`config.mk`:
```
export PLATFORM = asap7
export DESIGN_NAME = au_issue_seq
export DESIGN_NICKNAME = d
export VERILOG_FILES = /design/src/rtl/au_pkg.sv /design/src/rtl/au_lat_counter.sv /design/src/rtl/au_issue_seq.sv
export SDC_FILE = /design/constraint.sdc
export NUM_CORES = 1
export LEC_CHECK = 0
export BUFFER_PORTS_ARGS = -buffer_cell BUFx2_ASAP7_75t_R
export CORE_ASPECT_RATIO = 0.75
export CORE_MARGIN = 1
export CORE_UTILIZATION = 45
export CORNER = BC
export CTS_BUF_LIST = BUFx4_ASAP7_75t_R
export DETAILED_ROUTE_END_ITERATION = 6
export PLACE_DENSITY = 0.77
export SLEW_MARGIN = 30
export SYNTH_ARGS = -nofsm -noshare
export SYNTH_HDL_FRONTEND = slang
export SYNTH_SLANG_ARGS = --single-unit
export TNS_END_PERCENT = 10
```
`constraint.sdc`:
```
# times in ps, capacitances in fF
create_clock -name clk -period 590 [get_ports clk]
set_clock_uncertainty 10 [all_clocks]
set_input_delay 88.5 -clock clk [delete_from_list [all_inputs] [get_ports clk]]
set_output_delay 88.5 -clock clk [all_outputs]
set_load 10 [all_outputs]
```
`src/rtl/au_pkg.sv`:
```
// au_pkg: shared types and default latencies for the arithmetic unit and
// its issue sequencer.
package au_pkg;

  typedef enum logic [1:0] {
    OP_ADD  = 2'b00,
    OP_SUB  = 2'b01,
    OP_MULT = 2'b10,
    OP_DIV  = 2'b11
  } aluop_e;

  typedef enum logic [1:0] {
    IDLE,
    START,
    RUN,
    RESP
  } seq_state_e;

  // AU cycles from restart release until the named result is valid
  localparam int AU_MULT_LAT   = 32;
  localparam int AU_DIV_LAT    = 32;
  localparam int AU_ADDSUB_LAT = 1;

  function automatic int max_lat(input int a, input int b, input int c);
    int m;
    m = (a > b) ? a : b;
    return (m > c) ? m : c;
  endfunction

endpackage

```
`src/rtl/au_lat_counter.sv`:
```
// au_lat_counter: loadable down-counter that flags the final cycle of an
// AU operation (count == 1).
module au_lat_counter #(
  parameter int W = 6
) (
  input  logic         clk,
  input  logic         rst,
  input  logic         load,
  input  logic [W-1:0] value,
  input  logic         dec,
  output logic         last
);

  logic [W-1:0] count;

  // Load on accept, count down while the AU runs; never wraps below zero
  always_ff @(posedge clk or posedge rst) begin
    if (rst) begin
      count <= '0;
    end else if (load) begin
      count <= value;
    end else if (dec && (count != '0)) begin
      count <= count - 1'b1;
    end
  end

  assign last = (count == W'(1));

endmodule

```
`src/rtl/au_issue_seq.sv`:
```
// au_issue_seq: issue-and-capture sequencer in front of the 32-bit AU.
// Accepts one op over req_*, pulses au_rst_n low for one cycle, holds the
// operands for the op latency, then registers the AU result on rsp_*.
// Optional feature macro: AU_SEQ_DIV0_EN (divide-by-zero shortcut that
// answers without restarting the AU and raises rsp_div0).
import au_pkg::*;

module au_issue_seq #(
  parameter int MULT_LAT   = AU_MULT_LAT,
  parameter int DIV_LAT    = AU_DIV_LAT,
  parameter int ADDSUB_LAT = AU_ADDSUB_LAT
) (
  input  logic        clk,
  input  logic        rst,
  input  logic        req_valid,
  output logic        req_ready,
  input  logic [31:0] req_a,
  input  logic [31:0] req_b,
  input  logic [1:0]  req_op,
  output logic [31:0] au_a,
  output logic [31:0] au_b,
  output logic [1:0]  au_op,
  output logic        au_rst_n,
  input  logic [31:0] au_s,
  input  logic [31:0] au_hi,
  input  logic [31:0] au_lo,
  output logic        rsp_valid,
  input  logic        rsp_ready,
  output logic [31:0] rsp_s,
  output logic [31:0] rsp_hi,
  output logic [31:0] rsp_lo,
  output logic [1:0]  rsp_op,
  output logic        rsp_zero,
  output logic        rsp_div0
);

  localparam int MAX_LAT = max_lat(MULT_LAT, DIV_LAT, ADDSUB_LAT);
  localparam int CNT_W   = (MAX_LAT < 1) ? 1 : $clog2(MAX_LAT + 1);

  // A zero latency would leave the counter with no final cycle to detect
  if (MULT_LAT < 1 || DIV_LAT < 1 || ADDSUB_LAT < 1) begin : g_lat_check
    $error("au_issue_seq: AU latencies must be at least 1");
  end

  function automatic logic [CNT_W-1:0] lat_of(input logic [1:0] op);
    logic [CNT_W-1:0] l;
    case (op)
      OP_MULT: l = CNT_W'(MULT_LAT);
      OP_DIV:  l = CNT_W'(DIV_LAT);
      default: l = CNT_W'(ADDSUB_LAT);
    endcase
    return l;
  endfunction

  function automatic logic all_zero(input logic [31:0] x, input logic [31:0] y);
    return (x | y) == 32'd0;
  endfunction

  seq_state_e state, state_nxt;
  logic       accept;
  logic       done;
  logic       cnt_last;
  logic       div0_fast;
  logic       div0_take;

  assign accept    = req_valid && (state == IDLE);
  assign req_ready = (state == IDLE);
  assign rsp_valid = (state == RESP);
  // AU is held in reset by the sequencer reset and restarted in START
  assign au_rst_n  = ~rst && (state != START);

`ifdef AU_SEQ_DIV0_EN
  assign div0_fast = (req_op == OP_DIV) && (req_b == 32'd0);
`else
  assign div0_fast = 1'b0;
`endif
  assign div0_take = accept && div0_fast;

  au_lat_counter #(
    .W(CNT_W)
  ) u_cnt (
    .clk   (clk),
    .rst   (rst),
    .load  (accept),
    .value (lat_of(req_op)),
    .dec   (state == RUN),
    .last  (cnt_last)
  );

  // State register
  always_ff @(posedge clk or posedge rst) begin
    if (rst) begin
      state <= IDLE;
    end else begin
      state <= state_nxt;
    end
  end

  // Next-state logic; done marks the edge that captures the AU result
  always_comb begin
    state_nxt = state;
    done      = 1'b0;
    case (state)
      IDLE:  if (req_valid) state_nxt = div0_fast ? RESP : START;
      START: state_nxt = RUN;
      RUN: begin
        if (cnt_last) begin
          state_nxt = RESP;
          done      = 1'b1;
        end
      end
      RESP:  if (rsp_ready) state_nxt = IDLE;
      default: state_nxt = IDLE;
    endcase
  end

  // Operand/op hold registers: change only on accept, stable through RUN
  always_ff @(posedge clk or posedge rst) begin
    if (rst) begin
      au_a  <= '0;
      au_b  <= '0;
      au_op <= '0;
    end else if (accept) begin
      au_a  <= req_a;
      au_b  <= req_b;
      au_op <= req_op;
    end
  end

  // Result registers: loaded on the final RUN edge or by the div-by-zero shortcut
  always_ff @(posedge clk or posedge rst) begin
    if (rst) begin
      rsp_s    <= '0;
      rsp_hi   <= '0;
      rsp_lo   <= '0;
      rsp_op   <= '0;
      rsp_zero <= 1'b0;
    end else if (done) begin
      rsp_op <= au_op;
      if (au_op == OP_MULT || au_op == OP_DIV) begin
        rsp_s    <= '0;
        rsp_hi   <= au_hi;
        rsp_lo   <= au_lo;
        rsp_zero <= all_zero(au_hi, au_lo);
      end else begin
        rsp_s    <= au_s;
        rsp_hi   <= '0;
        rsp_lo   <= '0;
        rsp_zero <= all_zero(au_s, 32'd0);
      end
    end else if (div0_take) begin
      rsp_op   <= req_op;
      rsp_s    <= '0;
      rsp_hi   <= req_a;
      rsp_lo   <= 32'hFFFF_FFFF;
      rsp_zero <= 1'b0;
    end
  end

`ifdef AU_SEQ_DIV0_EN
  // Divide-by-zero flag: set by the shortcut, cleared by any AU completion
  always_ff @(posedge clk or posedge rst) begin
    if (rst) begin
      rsp_div0 <= 1'b0;
    end else if (div0_take) begin
      rsp_div0 <= 1'b1;
    end else if (done) begin
      rsp_div0 <= 1'b0;
    end
  end
`else
  assign rsp_div0 = 1'b0;
`endif

endmodule

```
==> flow_summary.ini, run 1 <==
[global_routing]
grt_util_all_layers = 0.105
grt_pass1_vias = 8244
grt_overflow = 0
grt_pass1_wl_um = 4250
grt_max_degree = 98

[hold_path]
hold_depth = 2
worstHoldStart = rsp_ready
min_path_type = in2reg
holdPathEnd = state[1]$_DFFE_PP0P_

[routing]
dr_wl_m4_um = 521
antenna_left = 0
drtPass1Iterations = 3
via_per_inst = 6.49
wl_per_cell_um = 2.04
wl_um = 2830
drc = 0
vias = 8980
route.m3.wl_um = 1150
drtIter0Drc = 292
wl_m2_um = 970

[cts]
cts_tree = done
cts_buffers = 17
cts_sinks = 173
clk_latency_ps = 57
clockBufferDepth = 2
cts_setup_buffers = 0
holdBufCountCts = 0
cts_max_level = 4
ctsResizeCount = 0
cts-root-buf = BUFx4
clkTransAtPathRegs_ps = 22

[floorplanning]
chipHeight_um = 15.8
die_w_um = 20.4
start_util = 0.461
dieArea_sq_um = 321
num_rows = 50
ioPinCount = 335
core_sq_um = 247

[critical_path]
cp.required_ps = 492
start_kind = flop
crit_path_max_incr_delay_ps = 116
r2r-end = rsp_lo[12]$_DFFE_PP0P_
reg2regPathDepth = 4
crit_slowest_cell = DFFASRHQNx1
path_cells = INVx1 > BUFx2
critPathKind = reg2out
cp-end-kind = output port
cp.arrival_ps = 315
critPathMaxFanout = 34
reg2reg_slack_ps = 243
r2r-start = au_op[1]$_DFFE_PP0P_

[finish]
nets = 1437
design_area_sq_um = 150
drive_gt1_frac = 0.430
fin_cells = 1384
area_delta_synth_final_pct = 32.1
diodes = 0

[synthesis]
synth_seq_cells = 173
yosysWarnings = 1
synth_area_leaders = DFFASRHQNx1 58%, AND3x1 7.5%, INVx1 6.6%, OA21x2 6.4%, AO21x1 5.6%
synth.top_cell.area_share = 0.576
avgSynthCellArea_sq_um = 0.145
yosysUniqueCellTypes = 29
synthFlopType = DFFASRHQNx1
async_flop_share = 1.00
yosysTopAreaCell = DFFASRHQNx1
seq_area_frac_synth = 0.576
synthesis.area_sq_um = 114
synthCells = 784

[flow_run]
cap_violations = 0

[pwr]
total_power_mw = 2.50
power.density_mw_per_mm2 = 16600
vdd_drop_max_v = 0.00396
p_leak_nw = 71.2

[placed_design]
post-dp-hpwl_um = 2130
portBuffers = 333
dp_cells = 1348
place_congestion = 0.584
place_area_sq_um = 145

[sta]
setup_viol = 0
tns_ps = 0
min_period_over_period = 0.701
slew_headroom = 0.442
tightest_slew_ps = 179
rsz0062_at_grt = no
period_needed_ps = 414
slew_violations = 0
clock.fmax_mhz = 2420
hold_violations = 0

[outcome]
outcome = completed
==> flip-flops by register name, summed over array words and instances (netlist names) <==
signal / flops
state: 2
rsp_hi: 32
au_op: 2
u_cnt.count: 6
au_a: 32
rsp_op: 2
au_b: 32
rsp_zero: 1
rsp_s: 32
rsp_lo: 32
==> through the flow <==
step	worst slack (ps)	hold slack (ps)	utilization
global placement	238	28.5	0.588
finish	176	26.9	0.609
floorplan	162	27.2	-
global route	155	21.7	0.609
CTS	173	24.7	0.606
detailed placement	238	30.0	0.588
==> power breakdown <==
| part | internal [mW] | total, mW | switching (mW) |
|---|---|---|---|
| clock network | 0.0939 | 0.273 | 0.179 |
| registers | 0.659 | 0.734 | 0.0750 |
| logic | 0.511 | 1.49 | 0.982 |
| total | 1.26 | 2.50 | 1.24 |
==> layout make-up <==
class	instances	area, sq um
fillers	1287	96.7
flip-flops and latches	173	65.6
multi-input cells	391	37.0
repair buffers	343	25.4
tie cells	174	7.61
inverters	171	7.51
well taps	100	2.92
clock inverters	14	2.52
clock buffers	18	1.84
==> layout by cell type (no fill, tap or decap), types with 2 or more instances in the layout <==
cell type | synthesis | layout
OR4x1 | 18 | 18
BUFx3 | 1 | 6
BUFx6f | 4 | 3
OR2x2 | 66 | 66
INVx5 | 0 | 6
TIEHIx1 | 1 | 173
DFFASRHQNx1 | 173 | 173
NOR2x1 | 4 | 4
BUFx2 | 42 | 333
OR5x1 | 9 | 9
CKINVDCx6p67 | 0 | 3
AO21x2 | 30 | 30
AND3x1 | 98 | 98
OA21x2 | 71 | 71
INVx3 | 0 | 2
OR3x1 | 3 | 3
AND4x1 | 2 | 2
BUFx4 | 0 | 18
AO21x1 | 73 | 73
AND2x2 | 3 | 3
AOI21x1 | 3 | 3
INVx1 | 171 | 170
AND5x1 | 2 | 2
==> worst max-delay path, delay by kind of cell (launching register included) <==
kind | cells | cell delay, ps
buffers and inverters | 2 | 138
flip-flops | 1 | 116
==> synthesized netlist by cell type, types with 2 or more instances <==
cell / instances
DFFASRHQNx1: 173
INVx1: 171
AND3x1: 98
AO21x1: 73
OA21x2: 71
OR2x2: 66
BUFx2: 42
AO21x2: 30
OR4x1: 18
OR5x1: 9
BUFx6f: 4
NOR2x1: 4
AND2x2: 3
AOI21x1: 3
OR3x1: 3
AND4x1: 2
AND5x1: 2
==> worst max-delay path by stage <==
stage          depth (start not counted)                 start        to  slack (ps)
2_1_floorplan                          2                   rst  au_rst_n         162
3_3_place_gp                           2  au_op[1]$_DFFE_PP0P_  au_op[1]         238
3_5_place_dp                           2  au_op[1]$_DFFE_PP0P_  au_op[1]         238
4_1_cts                                2  au_op[1]$_DFFE_PP0P_  au_op[1]         173
5_1_grt                                2  au_op[1]$_DFFE_PP0P_  au_op[1]         155
6_report                               2  au_op[1]$_DFFE_PP0P_  au_op[1]         176
==> routing by layer <==
layer	global-route usage	share of wire
M2	0.236	0.34
M3	0.180	0.41
M4	0.0708	0.18
M5	0.0386	0.063
M6	0	0.0011
M7	0	0
==> cell families (layout without fill, tap and decap cells) <==
| kind of cell | after synthesis | count (layout) | synth area share |
|---|---|---|---|
| flip-flops | 173 | 173 | 0.576 |
| AO/OA/AOI/OAI | 181 | 181 | 0.155 |
| other | 2 | 174 | 0.000768 |
| AND/OR/NAND/NOR | 209 | 209 | 0.168 |
| buffers and inverters | 218 | 546 | 0.0985 |
| XOR/XNOR | 1 | 1 | 0.00141 |
Note: power is estimated with default switching activity, not from simulation.
==> inputs of run 2 (changes only) <==
Settings changed: PLACE_DENSITY 0.77 to 0.74.
Clock period 590 ps to 400 ps, I/O delays scaled along.
==> flow_summary.ini, run 2 (synthesis results as in run 1) <==
[sta]
period_needed_ps = 306
tns_ps = 0
min_period_over_period = 0.765
hold_violations = 0
slew_violations = 0
slew_headroom = 0.0471
tightest_slew_ps = 305
setup_viol = 0
worst_slack_ps = 94.0
rsz0062_at_grt = no
clock.fmax_mhz = 3270

[global_routing]
grt_pass1_vias = 8416
grt_util_all_layers = 0.107
grt_pass1_wl_um = 4350
grt_overflow = 0
grt_max_degree = 98

[pwr]
power_frac_comb = 0.605
vdd_drop_max_v = 0.00591
p_switching_mw = 1.82
p_clk_frac = 0.107
total_power_mw = 3.70
p_sw_frac = 0.493
internal_power_mw = 1.87
p_leak_nw = 72.0
power.density_mw_per_mm2 = 24300
p_seq_frac = 0.288

[cts]
cts_tree = done
clk_latency_ps = 56
clkTransAtPathRegs_ps = 22
cts-root-buf = BUFx4
holdBufCountCts = 2
cts_sinks = 173
clockBufferDepth = 2
cts_buffers = 17
ctsResizeCount = 0
cts_setup_buffers = 0
cts_max_level = 4

[floorplanning]
core_sq_um = 247
chipHeight_um = 15.8
die_w_um = 20.4
num_rows = 50
dieArea_sq_um = 321
ioPinCount = 335
start_util = 0.461

[outcome]
outcome = completed

[placed_design]
place_ws_ps = 137
post-dp-hpwl_um = 2150
place_congestion = 0.585
portBuffers = 333

[finish]
area_delta_synth_final_pct = 33.5
drive_gt1_frac = 0.442
multi_input_area_sq_um = 37.0
final_common_cell = BUFx2
layout_common_cells = 363 x BUFx2, 173 x DFFASRHQNx1, 173 x TIEHIx1
nets = 1465
diodes = 0
nFillCells = 1373
seq_area_sq_um = 65.6

[routing]
drtIter0Drc = 259
antenna_left = 0
via_per_inst = 6.53
drc = 0
vias = 9208
wl_m2_um = 996
route.m3.wl_um = 1230
dr_wl_m4_um = 523
drtPass1Iterations = 4
wl_per_cell_um = 2.06
wl_um = 2900

[critical_path]
critPathMaxFanout = 97
cp.required_ps = 432
critPathKind = reg2reg
start_kind = flop
cp-end-kind = flop
cp.arrival_ps = 338

[hold_path]
min_path_type = in2reg

[flow_run]
cap_violations = 0
## run 2: critical path, stage by stage (launching register included)
cell and delay, ps:
DFFASRHQNx1 54, AND4x1 32, AND3x4 26, AND2x4 29
AND3x1 32, AO21x2 14
## run 2: final cells by class
class / count / share of cell area
Inverter: 171 / 0.0494
Clock inverter: 12 / 0.0139
Multi-Input combinational cell: 391 / 0.243
Tap cell: 100 / 0.0192
Timing Repair Buffer: 371 / 0.180
Clock buffer: 19 / 0.0128
Tie cell: 174 / 0.0501
Sequential cell: 173 / 0.431
## run 2: final timing paths
check | startpoint | depth (start not counted) | slack [ps] | endpoint
setup reg to reg | u_cnt.count[3]$_DFFE_PP0P_ | 5 | 94 | rsp_lo[24]$_DFFE_PP0P_
min in group asynchronous | rst | 2 | 5 | rsp_s[4]$_DFFE_PP0P_
hold reg to reg | rsp_zero$_DFFE_PP0P_ | 1 | 29 | rsp_zero$_DFFE_PP0P_
max in group asynchronous | rst | 3 | 241 | au_b[19]$_DFFE_PP0P_
setup / recovery | u_cnt.count[3]$_DFFE_PP0P_ | 5 | 94 | rsp_lo[24]$_DFFE_PP0P_
hold / removal | req_a[20] | 2 | 4 | au_a[20]$_DFFE_PP0P_
## run 2: layer usage
metal | vias up | track usage | share of wire
M5 | 2 | 0.0357 | 0.053
M7 | - | 0 | 0
M4 | 186 | 0.0634 | 0.18
M1 | 3358 | - | -
M2 | 4832 | 0.247 | 0.34
M3 | 830 | 0.186 | 0.42
M6 | 0 | 0 | 0
## run 2: metrics by stage
step           utilization  instances  hold WS (ps)  area [sq um]
5_1_grt              0.615       1411         0.154           152
2_1_floorplan            -        956          27.2           121
3_5_place_dp         0.590       1350          29.2           146
3_3_place_gp         0.590       1350          28.3           146
4_1_cts              0.607       1383          1.45           150
6_report             0.615       1411          3.79           152
## run 2: power groups by stage
stage,registers [mW],logic (mW),clock network (mW)
after global routing,1.08,2.30,0.420
after floorplan,1.07,1.84,0
final,1.06,2.24,0.397
after global placement,1.08,2.21,0
after CTS,1.07,2.23,0.401
after detailed placement,1.09,2.22,0
